===== src/rtl/gen_pkg.sv =====
// Shared definitions for the frame sequencer and the downstream generator:
// FSM state encoding and the default segment lengths.
package gen_pkg;

  localparam int DEF_SIZESRSTAT = 88;
  localparam int DEF_SIZESRDYN  = 16;
  localparam int DEF_SIZEGAP    = 4;
  localparam int DEF_SIZECNT    = 7;

  typedef enum logic [1:0] {
    ST_IDLE = 2'd0,
    ST_STAT = 2'd1,
    ST_DYN  = 2'd2,
    ST_GAP  = 2'd3
  } state_t;

endpackage


===== src/rtl/dyn_hold_buf.sv =====
// One-entry holding buffer for dynamic words, with a bypass path that loads
// DYNREG straight from the input when a word arrives on the frame-start edge.
module dyn_hold_buf
  import gen_pkg::*;
#(
  parameter int WIDTH = DEF_SIZESRDYN
) (
  input  logic             i_clk,
  input  logic             i_rst_n,
  input  logic             i_frame_start,
  input  logic             i_dyn_valid,
  input  logic [WIDTH-1:0] i_dyn_data,
  output logic             o_dyn_ready,
  output logic [WIDTH-1:0] o_dynreg,
  output logic             o_underrun
);

  logic             r_full;
  logic [WIDTH-1:0] r_buf;
  logic [WIDTH-1:0] r_dynreg;
  logic             r_underrun;

  // NOTE: sequential state uses non-blocking assignments so every flop
  // samples pre-edge values regardless of statement order.
  always_ff @(posedge i_clk) begin
    if (!i_rst_n) begin
      r_full     <= 1'b0;
      r_buf      <= '0;
      r_dynreg   <= '0;
      r_underrun <= 1'b0;
    end else begin
      r_underrun <= 1'b0;
      if (i_frame_start) begin
        if (r_full) begin
          r_dynreg <= r_buf;
          r_full   <= 1'b0;
        end else if (i_dyn_valid) begin
          r_dynreg <= i_dyn_data;
        end else begin
          r_underrun <= 1'b1;
        end
      end else if (!r_full && i_dyn_valid) begin
        r_buf  <= i_dyn_data;
        r_full <= 1'b1;
      end
    end
  end

  assign o_dyn_ready = ~r_full;
  assign o_dynreg    = r_dynreg;
  assign o_underrun  = r_underrun;

endmodule


===== src/rtl/frame_sequencer.sv =====
// Frame sequencer: walks IDLE -> STAT -> DYN -> GAP, drives registered segment
// selects and latches the static/dynamic words at each frame start.
module frame_sequencer
  import gen_pkg::*;
#(
  parameter int SIZESRSTAT = DEF_SIZESRSTAT,
  parameter int SIZESRDYN  = DEF_SIZESRDYN,
  parameter int SIZEGAP    = DEF_SIZEGAP,
  parameter int SIZECNT    = DEF_SIZECNT
) (
  input  logic                  CLK,
  input  logic                  RST_N,
  input  logic                  START,
  input  logic [SIZESRSTAT-1:0] STAT_DATA,
  input  logic                  DYN_VALID,
  input  logic [SIZESRDYN-1:0]  DYN_DATA,
  output logic                  DYN_READY,
  output logic                  SELSTAT,
  output logic                  SELDYN,
  output logic [SIZESRSTAT-1:0] STATREG,
  output logic [SIZESRDYN-1:0]  DYNREG,
  output logic                  BUSY,
  output logic                  FRAME_DONE,
  output logic                  UNDERRUN
);

  localparam logic [SIZECNT-1:0] LD_STAT = SIZECNT'(SIZESRSTAT - 1);
  localparam logic [SIZECNT-1:0] LD_DYN  = SIZECNT'(SIZESRDYN - 1);
  localparam logic [SIZECNT-1:0] LD_GAP  = SIZECNT'(SIZEGAP - 1);

  state_t                  r_state;
  state_t                  w_next_state;
  logic [SIZECNT-1:0]      r_cnt;
  logic [SIZECNT-1:0]      w_next_cnt;
  logic                    w_cnt_zero;
  logic                    w_frame_start;
  logic                    r_selstat;
  logic                    r_seldyn;
  logic                    r_busy;
  logic                    r_frame_done;
  logic [SIZESRSTAT-1:0]   r_statreg;

  assign w_cnt_zero = (r_cnt == '0);

  // NOTE: every signal driven here gets a default first, so no path can
  // leave it unassigned and infer a latch.
  always_comb begin
    w_next_state = r_state;
    w_next_cnt   = r_cnt;
    case (r_state)
      ST_IDLE: begin
        if (START) begin
          w_next_state = ST_STAT;
          w_next_cnt   = LD_STAT;
        end
      end
      ST_STAT: begin
        if (w_cnt_zero) begin
          w_next_state = ST_DYN;
          w_next_cnt   = LD_DYN;
        end else begin
          w_next_cnt = r_cnt - 1'b1;
        end
      end
      ST_DYN: begin
        if (w_cnt_zero) begin
          w_next_state = ST_GAP;
          w_next_cnt   = LD_GAP;
        end else begin
          w_next_cnt = r_cnt - 1'b1;
        end
      end
      ST_GAP: begin
        if (w_cnt_zero) begin
          // START is only looked at here, so dropping it mid-frame never
          // shortens the frame in flight.
          w_next_state = START ? ST_STAT : ST_IDLE;
          w_next_cnt   = START ? LD_STAT : '0;
        end else begin
          w_next_cnt = r_cnt - 1'b1;
        end
      end
      default: begin
        w_next_state = ST_IDLE;
        w_next_cnt   = '0;
      end
    endcase
  end

  assign w_frame_start = (w_next_state == ST_STAT) && (r_state != ST_STAT);

  // Outputs are flops loaded from the next-state decode so they line up
  // with the state they describe.
  always_ff @(posedge CLK) begin
    if (!RST_N) begin
      r_state      <= ST_IDLE;
      r_cnt        <= '0;
      r_selstat    <= 1'b0;
      r_seldyn     <= 1'b0;
      r_busy       <= 1'b0;
      r_frame_done <= 1'b0;
      r_statreg    <= '0;
    end else begin
      r_state      <= w_next_state;
      r_cnt        <= w_next_cnt;
      r_selstat    <= (w_next_state == ST_STAT);
      r_seldyn     <= (w_next_state == ST_DYN);
      r_busy       <= (w_next_state != ST_IDLE);
      r_frame_done <= (w_next_state == ST_GAP) && (w_next_cnt == '0);
      if (w_frame_start) begin
        r_statreg <= STAT_DATA;
      end
    end
  end

  dyn_hold_buf #(
    .WIDTH (SIZESRDYN)
  ) u_dyn_hold_buf (
    .i_clk         (CLK),
    .i_rst_n       (RST_N),
    .i_frame_start (w_frame_start),
    .i_dyn_valid   (DYN_VALID),
    .i_dyn_data    (DYN_DATA),
    .o_dyn_ready   (DYN_READY),
    .o_dynreg      (DYNREG),
    .o_underrun    (UNDERRUN)
  );

  assign SELSTAT    = r_selstat;
  assign SELDYN     = r_seldyn;
  assign BUSY       = r_busy;
  assign FRAME_DONE = r_frame_done;
  assign STATREG    = r_statreg;

endmodule


===== config.mk =====
export PLATFORM = ihp-sg13g2
export DESIGN_NAME = frame_sequencer
export DESIGN_NICKNAME = d
export VERILOG_FILES = /design/src/rtl/gen_pkg.sv /design/src/rtl/dyn_hold_buf.sv /design/src/rtl/frame_sequencer.sv
export SDC_FILE = /design/constraint.sdc
export NUM_CORES = 1
export LEC_CHECK = 0
export BUFFER_PORTS_ARGS = -buffer_cell sg13g2_buf_2
export CORE_MARGIN = 25
export CORE_UTILIZATION = 50
export CTS_BUF_LIST = sg13g2_buf_16
export DETAILED_ROUTE_END_ITERATION = 8
export GPL_ROUTABILITY_DRIVEN = 1
export GPL_TIMING_DRIVEN = 0
export PLACE_DENSITY = 0.9
export RECOVER_POWER = 100
export SLEW_MARGIN = 20
export SYNTH_ARGS = -nofsm -noshare
export SYNTH_HDL_FRONTEND = slang
export SYNTH_SLANG_ARGS = --single-unit

===== constraint.sdc =====
create_clock -name CLK -period 1.6 [get_ports CLK]
set_input_delay 0.4 -clock CLK [delete_from_list [all_inputs] [get_ports CLK]]
set_output_delay 0.4 -clock CLK [all_outputs]
set_load 0.01 [all_outputs]

==> impl_metrics.tcl, run 1 <==
set metrics [dict create \
    outcome "complete, but fails checks" \
    violations "max-fanout violations, negative setup slack" \
    synth_top_cell_by_area "dfrbpq_1" \
    first_pass_iters 4 \
    port_buffers 216 \
    fin_util_pct 75.7 \
    die_h_um 203 \
    yosys_most_used_dff "dfrbpq_1" \
    gp_congestion 0.593 \
    cpMaxStageDelayCell "nand4_1" \
    end_kind "flop" \
    n_fill_cell 988 \
    layout_setup_ws_ns -0.00174 \
    chipWidth_um 203 \
    cpPeakStageDelay_ns 0.21 \
    critPathLaunchType "flop" \
    coreArea_mm2 0.0230 \
    taps 0 \
    drt_wl_total_um 29800 \
    synth_cell_types 31 \
    total_power_mw 12.2 \
    overflow 0 \
    synth_area_mm2 0.0117 \
    drv_fanout 1 \
    r2r_cells 12 \
    min_path_cells 3 \
    slew_headroom_pct 90.0 \
    num_antenna_cells 0 \
    crit_arrival_ns 1.74 \
    synth.area.top_cells "dfrbpq_1, a21oi_1, nand2b_1" \
    r2r-end "STATREG[10]" \
    fin_skew_ns 0.00418 \
    rows 40 \
    vdd_drop_max_mv 12.5 \
    cts.path.max_buffers 3 \
    grt_max_degree 17 \
    r2r_start "r_cnt[0]" \
    drv_slew 0 \
    area_growth_pct 49.1 \
    final_nets 1217 \
    maxCapViolCount 0 \
    hold_violations 0 \
    hold_start "STAT_DATA[52]" \
    cts_tree "built" \
    fin_crit_sh_pct 100 \
    synth_area_per_cell_um2 17.9 \
    leakage_nw 506 \
    htreeDepth 5 \
    start_util_pct 50.7 \
    r2r_slack_ns -0.002 \
    grt_pass1_vias 5997 \
    die_area_mm2 0.0411 \
    fmax_ghz 0.624 \
    hold_end "STATREG[52]" \
    path_cells "buf_8, nor4_2, nand4_1, buf_1, a21oi_2, buf_8, buf_16, buf_16, buf_8, buf_4, nand2_1, a21oi_1" \
    worst-path-buf-inv 7 \
    insertion_delay_ns 0.28 \
    track_usage_pct 9.36 \
    antenna_found_initial 0 \
    dr.first_iter.drc_count 354 \
    cp_max_fo 8 \
    clock_sinks 135 \
    cts_root_buf "buf_16" \
    place_hpwl_um 23300 \
    cts_hold_buf 0 \
    worstSetupPathType "flop to flop" \
    cts_buffers 49 \
    p_per_area_mw_per_mm2 702 \
    setup_viol 1 \
    rsz0062_at_grt "true" \
    ant_nets 0 \
    vias 5858 \
    ys_seq_area_share_pct 56.6 \
    synthCells 652 \
    drc 0 \
    boundaryPins 218 \
    drive_gt1_share_pct 25.4 \
    crit_required_ns 1.74 \
    timing.final.crit_period_ns 1.60 \
    crit_top_cell "buf_8" \
    cts.clk_slew.worst_paths_ns 0.02 \
    yosys_warnings 1 \
    mostFrequentLayoutCells "buf_2, dfrbpq_1, tiehi" \
    yosysTopAreaCellShare_pct 56.6 \
    wl_per_cell_um 26.7 \
    final_common_cell "buf_2" \
    viasPerCell 5.26 \
    critPathTopFamily "buffers and inverters" \
    hp-class "input port to flop" \
    grt_pass1_wl_um 43400 \
    synth-seq-cells 135 \
    worstMarginPinSlew_ns 0.251 \
]
-- cells in the mapped netlist (3+ instances only) --
| master | instances |
|---|---|
| a21oi_1 | 112 |
| a221oi_1 | 3 |
| a22oi_1 | 3 |
| and2_1 | 50 |
| buf_1 | 23 |
| buf_2 | 10 |
| buf_4 | 3 |
| buf_8 | 17 |
| dfrbpq_1 | 135 |
| inv_1 | 11 |
| mux2_1 | 17 |
| nand2_1 | 91 |
| nand2b_1 | 89 |
| nand3_1 | 4 |
| nand4_1 | 3 |
| nor2_1 | 27 |
| nor3_1 | 5 |
| nor3_2 | 17 |
| nor4_1 | 3 |
| o21ai_1 | 10 |
| or2_1 | 3 |
-- sequential cells by signal (all words and copies together), names as in the netlist --
signal                     count
SELDYN                         1
r_state                        2
u_dyn_hold_buf.o_underrun      1
FRAME_DONE                     1
STATREG                       88
u_dyn_hold_buf.o_dynreg       16
SELSTAT                        1
r_cnt                          7
BUSY                           1
u_dyn_hold_buf.r_full          1
u_dyn_hold_buf.r_buf          16
-- worst max path at each step --
stage                                from                          to  slack, ns  depth (start not counted)
floorplan                        r_cnt[0]    u_dyn_hold_buf.r_buf[10]       0.27                          9
global placement                 r_cnt[0]                 STATREG[45]       0.09                          9
detailed placement               r_cnt[0]                 STATREG[23]      -0.55                         11
CTS                 u_dyn_hold_buf.r_full                   DYN_READY      0.003                          7
global route                     r_cnt[0]  u_dyn_hold_buf.o_dynreg[5]      -0.09                         10
finish                           r_cnt[0]                 STATREG[10]     -0.002                         12
-- routing by layer --
layer | GRT usage [%] | up-vias | part of all wire [%] | wire length (µm)
Metal5 | 0 | - | 0.054 | 16
Metal4 | 0.116 | 2 | 4.0 | 1200
Metal3 | 14.5 | 178 | 42 | 12600
Metal2 | 23.8 | 2629 | 53 | 15900
Metal1 | - | 3049 | - | -
-- logic make-up (layout without fill, tap and decap cells) --
group           Yosys count  in the layout  synth area share [%]
other cells               1            135                0.0622
mux                      17             17                  2.64
compound gates          130            130                  10.3
simple gates            302            302                  23.1
xor+xnor                  2              2                 0.249
flops                   135            135                  56.6
buf+inv                  65            393                  6.92
-- repair_timing --
| action | CTS | global route |
|---|---|---|
| gates cloned | 0 | 0 |
| pin swaps | 4 | 4 |
| endpoints found under the setup margin | 110 | 86 |
| setup buffers | 4 | 8 |
| resized for setup | 28 | 30 |
-- worst register-to-register path: stages (launching register included) --
cell	delay [ns]
dfrbpq_1	0.18
buf_8	0.09
nor4_2	0.17
nand4_1	0.21
buf_1	0.13
a21oi_2	0.09
buf_8	0.11
buf_16	0.08
buf_16	0.08
buf_8	0.07
buf_4	0.10
nand2_1	0.06
a21oi_1	0.09
-- through the flow --
stage / hold WS [ns] / instances / setup TNS (ns) / cell area [µm²] / worst slack [ns]
finish: 0.286 / 1114 / -0.00174 / 17400 / -0.00174
global route: 0.267 / 1114 / -3.97 / 17400 / -0.0928
CTS: 0.264 / 1105 / 0 / 17300 / 0.00266
detailed placement: 0.293 / 1045 / -35.20 / 14900 / -0.552
global placement: 0.291 / 1002 / 0 / 14600 / 0.0908
floorplan: 0.307 / 786 / 0 / 12600 / 0.275
-- area by class of cell --
| type | count | area, µm² | area share, % |
|---|---|---|---|
| multi-input combinational | 451 | 4280 | 24.6 |
| clock buffer | 49 | 2220 | 12.8 |
| inverter | 11 | 59.9 | 0.344 |
| timing repair buffer | 272 | 2450 | 14.1 |
| clock inverter | 7 | 38.1 | 0.219 |
| sequential | 135 | 6610 | 38.0 |
| tie | 135 | 980 | 5.63 |
| buffer | 54 | 758 | 4.36 |
-- power by group --
part	switching [mW]	internal [mW]	total, mW
Sequential	0.0852	4.92	5.01
Clock	1.49	4.44	5.93
Combinational	0.627	0.654	1.28
Total	2.20	10.0	12.2
Note: power is estimated with default switching activity, not from simulation.
==> inputs of run 2 (changes only) <==
CORE_UTILIZATION = 47   (was 50)
PLACE_DENSITY = 0.89   (was 0.9)
TNS_END_PERCENT = 100   (was unset)
clock period = 1.4 ns   (was 1.6 ns; I/O delays follow)
==> run 2 against run 1 <==
  * Critical endpoint is now u_dyn_hold_buf.o_dynreg[5]
  * The run still ends with max-fanout violations, negative setup slack unresolved
  * Cell count up 0.90%
  * Hold slack lost 0.053 ns
  * Register-to-register slack lost 0.04 ns
  * Maximum frequency up 11%
  * Cell area up 6.1%
  * Non-clock buffer count increased by 10
==> impl_metrics.tcl, run 2 (synthesis results as in run 1) <==
set metrics [dict create \
    violations "max-fanout violations, negative setup slack" \
    layout_setup_ws_ns -0.0403 \
    r2r_cells 10 \
    r2r_start "r_cnt[0]" \
    cts_tree "built" \
    clock_sinks 135 \
    start_util_pct 48.0 \
    hold_violations 0 \
    drive_gt1_share_pct 30.1 \
    holdWs_ns 0.233 \
    hold_start "STAT_DATA[85]" \
    wl_metal2_um 18600 \
    setup_viol 30 \
    viasPerCell 5.35 \
    path_cells "nor4_2, nand4_1, buf_2, a221oi_1, buf_2, buf_8, buf_16, buf_16, nor2_1, nor3_2" \
    hp-class "input port to flop" \
    cts_root_buf "buf_16" \
    p_per_area_mw_per_mm2 776 \
    grt_pass1_wl_um 46100 \
    finalSetupTns_ns -0.331 \
    cts.clk_slew.worst_paths_ns 0.02 \
    placed_area_mm2 0.0149 \
    hold_end "STATREG[85]" \
    largest_reg_flops 88 \
    htreeDepth 5 \
    final_area_mm2 0.0185 \
    cts.path.max_buffers 3 \
    cp_max_fo 8 \
    final_common_cell "buf_1" \
    rows 41 \
    drv_fanout 1 \
    area_growth_pct 58.3 \
    drv_slew 0 \
    pre_cts_slack_ns -0.785 \
    antenna_found_initial 0 \
    cpMaxStageDelayCell "dfrbpq_2" \
    grt_max_degree 17 \
    crit_arrival_ns 1.59 \
    n_fill_cell 1001 \
    port_buffers 216 \
    timing.final.crit_period_ns 1.44 \
    r2r-end "u_dyn_hold_buf.o_dynreg[5]" \
    vdd_drop_max_mv 24.8 \
    first_pass_iters 5 \
    mostFrequentLayoutCells "buf_1, tiehi, dfrbpq_1" \
    seqCellArea_mm2 0.00662 \
    boundaryPins 218 \
    r2r_slack_ns -0.04 \
    worstSetupPathType "flop to flop" \
    maxCapViolCount 0 \
    overflow 0 \
    leakage_nw 551 \
    die_h_um 208 \
    vias 6012 \
    dr.first_iter.drc_count 366 \
    outcome "complete, but fails checks" \
    cts_buffers 49 \
    total_power_mw 14.3 \
    min_path_cells 3 \
    multi_input_area_mm2 0.00464 \
    wl_metal4_um 967 \
    place_hpwl_um 23400 \
    insertion_delay_ns 0.28 \
    taps 0 \
    slew_headroom_pct 89.0 \
    drt_wl_total_um 33100 \
    ant_nets 0 \
    end_kind "flop" \
    worst-path-buf-inv 5 \
    num_antenna_cells 0 \
    track_usage_pct 9.75 \
    critPathLaunchType "flop" \
    metal3WireLength_um 13600 \
    chipWidth_um 208 \
    die_area_mm2 0.0431 \
    gp_congestion 0.583 \
    fin_crit_sh_pct 103 \
    grt_pass1_vias 6052 \
    coreArea_mm2 0.0243 \
    cpPeakStageDelay_ns 0.21 \
    crit_required_ns 1.55 \
    drc 0 \
    worstMarginPinSlew_ns 0.275 \
    wl_per_cell_um 29.5 \
    fin_skew_ns 0.00398 \
    rsz0062_at_grt "true" \
    final_nets 1227 \
    critPathTopFamily "buffers and inverters" \
    fmax_ghz 0.694 \
]
-- run 2: timing repair --
| item | 4_1_cts | 5_1_grt |
|---|---|---|
| setup buffers | 18 | 16 |
| hold buffers | 0 | 0 |
| resized for setup | 119 | 98 |
| setup endpoints to repair | 125 | 121 |
| pin swaps | 25 | 23 |
-- run 2: cell type report --
cell class                      count  area share, %
Multi-Input combinational cell    451           25.1
Buffer                             44           3.86
Clock inverter                      7          0.206
Clock buffer                       49           12.0
Sequential cell                   135           35.8
Tie cell                          135           5.30
Inverter                           11          0.334
Timing Repair Buffer              292           17.3
-- run 2: per-layer routing --
layer,up-vias,GRT usage (%),part of all wire [%]
Metal1,3063,-,-
Metal2,2778,25.9,56
Metal3,171,14.4,41
Metal4,0,0.0310,2.9
Metal5,-,0,0
-- run 2: worst min-delay path: cells and delay by family --
family                 cells  cell delay (ns)
AO/OA/AOI/OAI              1             0.04
AND/OR/NAND/NOR            1             0.03
buffers and inverters      1             0.06
-- run 2: worst max path at each step --
stage,cells past startpoint,end,from
after CTS,11,u_dyn_hold_buf.r_buf[5],r_cnt[1]
after global routing,11,STATREG[24],r_cnt[0]
final,10,u_dyn_hold_buf.o_dynreg[5],r_cnt[0]
after global placement,9,STATREG[45],r_cnt[0]
after floorplan,9,u_dyn_hold_buf.r_buf[10],r_cnt[0]
after detailed placement,11,STATREG[12],r_cnt[0]
-- run 2: power by group --
part | switching (mW) | internal (mW)
sequential | 0.114 | 5.63
clock | 1.73 | 5.07
combinational | 0.830 | 0.962
-- run 2: stage by stage --
step | util [%] | cells
3_3_place_gp | 60.1 | 1002
6_report | 76.0 | 1124
5_1_grt | 76.0 | 1124
4_1_cts | 74.3 | 1115
3_5_place_dp | 61.3 | 1045
2_1_floorplan | - | 786
==> inputs of run 3 (changes only) <==
CELL_PAD_IN_SITES_DETAIL_PLACEMENT = 0   (was unset)
CELL_PAD_IN_SITES_GLOBAL_PLACEMENT = 1   (was unset)
CORE_UTILIZATION = 37   (was 47)
CTS_CLUSTER_SIZE = 5   (was unset)
PLACE_DENSITY = unset   (was 0.89)
PLACE_DENSITY_LB_ADDON = 0.2   (was unset)
==> run 3 against run 2 <==
  * The run still ends with max-fanout violations, negative setup slack unresolved
  * Cell count fell by 0.62%
  * Clock power is essentially flat
  * Cell area is 0.26% higher
  * Utilization fell by 16 points
  * Global-route usage shrank 2.2 points
  * Via count decreased by 7.4%
  * Die area rose by 20%
  * Register-to-register slack gained 0.04 ns
  * Setup slack improved by 0.036 ns
  * Maximum frequency increased by 2.6%
  * Total power is 0.34% lower
  * Hold slack lost 0.00057 ns
  * Critical endpoint unchanged
  * Highest routed layer unchanged
==> impl_metrics.tcl, run 3 (synthesis results as in run 1) <==
set metrics [dict create \
    violations "max-fanout violations, negative setup slack" \
    slew_headroom_pct 89.9 \
    worstSetupPathType "flop to flop" \
    taps 0 \
    r2r_start "r_cnt[0]" \
    drv_slew 0 \
    grt_pass1_wl_um 43200 \
    leakage_nw 923 \
    fin_util_pct 60.2 \
    layout_setup_ws_ns -0.00447 \
    overflow 0 \
    fmax_ghz 0.712 \
    r2r-end "u_dyn_hold_buf.o_dynreg[5]" \
    maxCapViolCount 0 \
    hp-class "input port to flop" \
    cpPeakStageDelay_ns 0.19 \
    cts_root_buf "buf_16" \
    antenna_found_initial 0 \
    drv_fanout 1 \
    viasPerCell 4.98 \
    cts.path.max_buffers 3 \
    worstMarginPinSlew_ns 0.252 \
    port_buffers 216 \
    timing.final.crit_period_ns 1.40 \
    total_power_mw 14.3 \
    grt_pass1_vias 5998 \
    vdd_drop_max_mv 10.8 \
    end_kind "flop" \
    crit_required_ns 1.55 \
    cts_hold_buf 0 \
    chipWidth_um 228 \
    boundaryPins 218 \
    path_cells "nor4_2, nand4_1, buf_1, a221oi_1, buf_4, buf_8, buf_16, nor2_2, nor3_2" \
    r2r_cells 9 \
    insertion_delay_ns 0.29 \
    coreArea_mm2 0.0308 \
    worst-path-buf-inv 4 \
    finalSetupTns_ns -0.00829 \
    largest_reg_flops 88 \
    area_growth_pct 58.7 \
    r2r_slack_ns -0.004 \
    crit_arrival_ns 1.56 \
    hold_start "STAT_DATA[22]" \
    rsz0062_at_grt "true" \
    cpMaxStageDelayCell "dfrbpq_2" \
    cts_buffers 49 \
    gp_congestion 0.562 \
    htreeDepth 5 \
    cts_tree "built" \
    cts.clk_slew.worst_paths_ns 0.02 \
    critPathTopFamily "simple AND/OR/NAND/NOR gates" \
    track_usage_pct 7.58 \
    rows 46 \
    final_common_cell "buf_1" \
    dr.first_iter.drc_count 127 \
    first_pass_iters 4 \
    clock_sinks 135 \
    critPathLaunchType "flop" \
    outcome "complete, but fails checks" \
    hold_violations 0 \
    setup_viol 3 \
    num_antenna_cells 0 \
    start_util_pct 37.9 \
    fin_skew_ns 0.00366 \
    fin_crit_sh_pct 100 \
    mostFrequentLayoutCells "buf_1, tiehi, dfrbpq_1" \
    die_h_um 228 \
    hold_end "STATREG[22]" \
    final_nets 1220 \
    ant_nets 0 \
    drc 0 \
    die_area_mm2 0.0518 \
    place_hpwl_um 23500 \
    drt_wl_total_um 29900 \
    cp_max_fo 8 \
    vias 5565 \
    grt_max_degree 17 \
    wl_per_cell_um 26.8 \
    min_path_cells 3 \
    p_per_area_mw_per_mm2 771 \
    drive_gt1_share_pct 31.6 \
]
run 3: worst max-delay path by stage:
stage	slack (ns)	endpoint	startpoint	cells past startpoint
2_1_floorplan	0.07	u_dyn_hold_buf.r_buf[10]	r_cnt[0]	9
3_3_place_gp	-0.14	STATREG[0]	r_cnt[0]	9
3_5_place_dp	-0.76	STATREG[4]	r_cnt[0]	11
4_1_cts	-0.02	u_dyn_hold_buf.o_dynreg[10]	r_cnt[1]	10
5_1_grt	-0.09	u_dyn_hold_buf.o_dynreg[5]	r_cnt[0]	9
6_report	-0.004	u_dyn_hold_buf.o_dynreg[5]	r_cnt[0]	9
run 3: per-layer routing:
metal	track usage (%)	wire, µm
Metal5	0	0
Metal2	18.5	16400
Metal4	0	326
Metal3	12.4	13200
run 3: repair_timing:
item	CTS	global route
setup endpoints to repair	125	119
pin swaps	11	85
resized for setup	88	138
setup buffers	15	6
endpoints found under the hold margin	0	0
run 3: worst reg2reg max path, stage by stage (launching register included):
cell and delay (ns):
dfrbpq_2 0.19, nor4_2 0.17, nand4_1 0.19, buf_1 0.12, a221oi_1 0.16, buf_4 0.17, buf_8 0.09, buf_16 0.07
nor2_2 0.04, nor3_2 0.08
run 3: stage by stage:
| stage | area (µm²) | hold slack (ns) | cells | worst slack, ns |
|---|---|---|---|---|
| final | 18500 | 0.232 | 1117 | -0.00447 |
| after floorplan | 12600 | 0.307 | 786 | 0.0749 |
| after detailed placement | 14900 | 0.295 | 1046 | -0.762 |
| after global placement | 14600 | 0.292 | 1002 | -0.137 |
| after CTS | 17800 | 0.208 | 1115 | -0.0166 |
| after global routing | 18500 | 0.203 | 1117 | -0.0907 |
run 3: final cells by class:
class,count,area [µm²]
Sequential cell,135,6620
Buffer,49,900
Fill cell,1657,12300
Inverter,11,59.9
Tie cell,135,980
Multi-Input combinational cell,451,4710
Clock inverter,7,38.1
Timing Repair Buffer,280,2990
Clock buffer,49,2220
run 3: report_power, final:
part | switching (mW) | internal (mW)
clock | 1.72 | 5.07
sequential | 0.105 | 5.63
combinational | 0.785 | 0.969
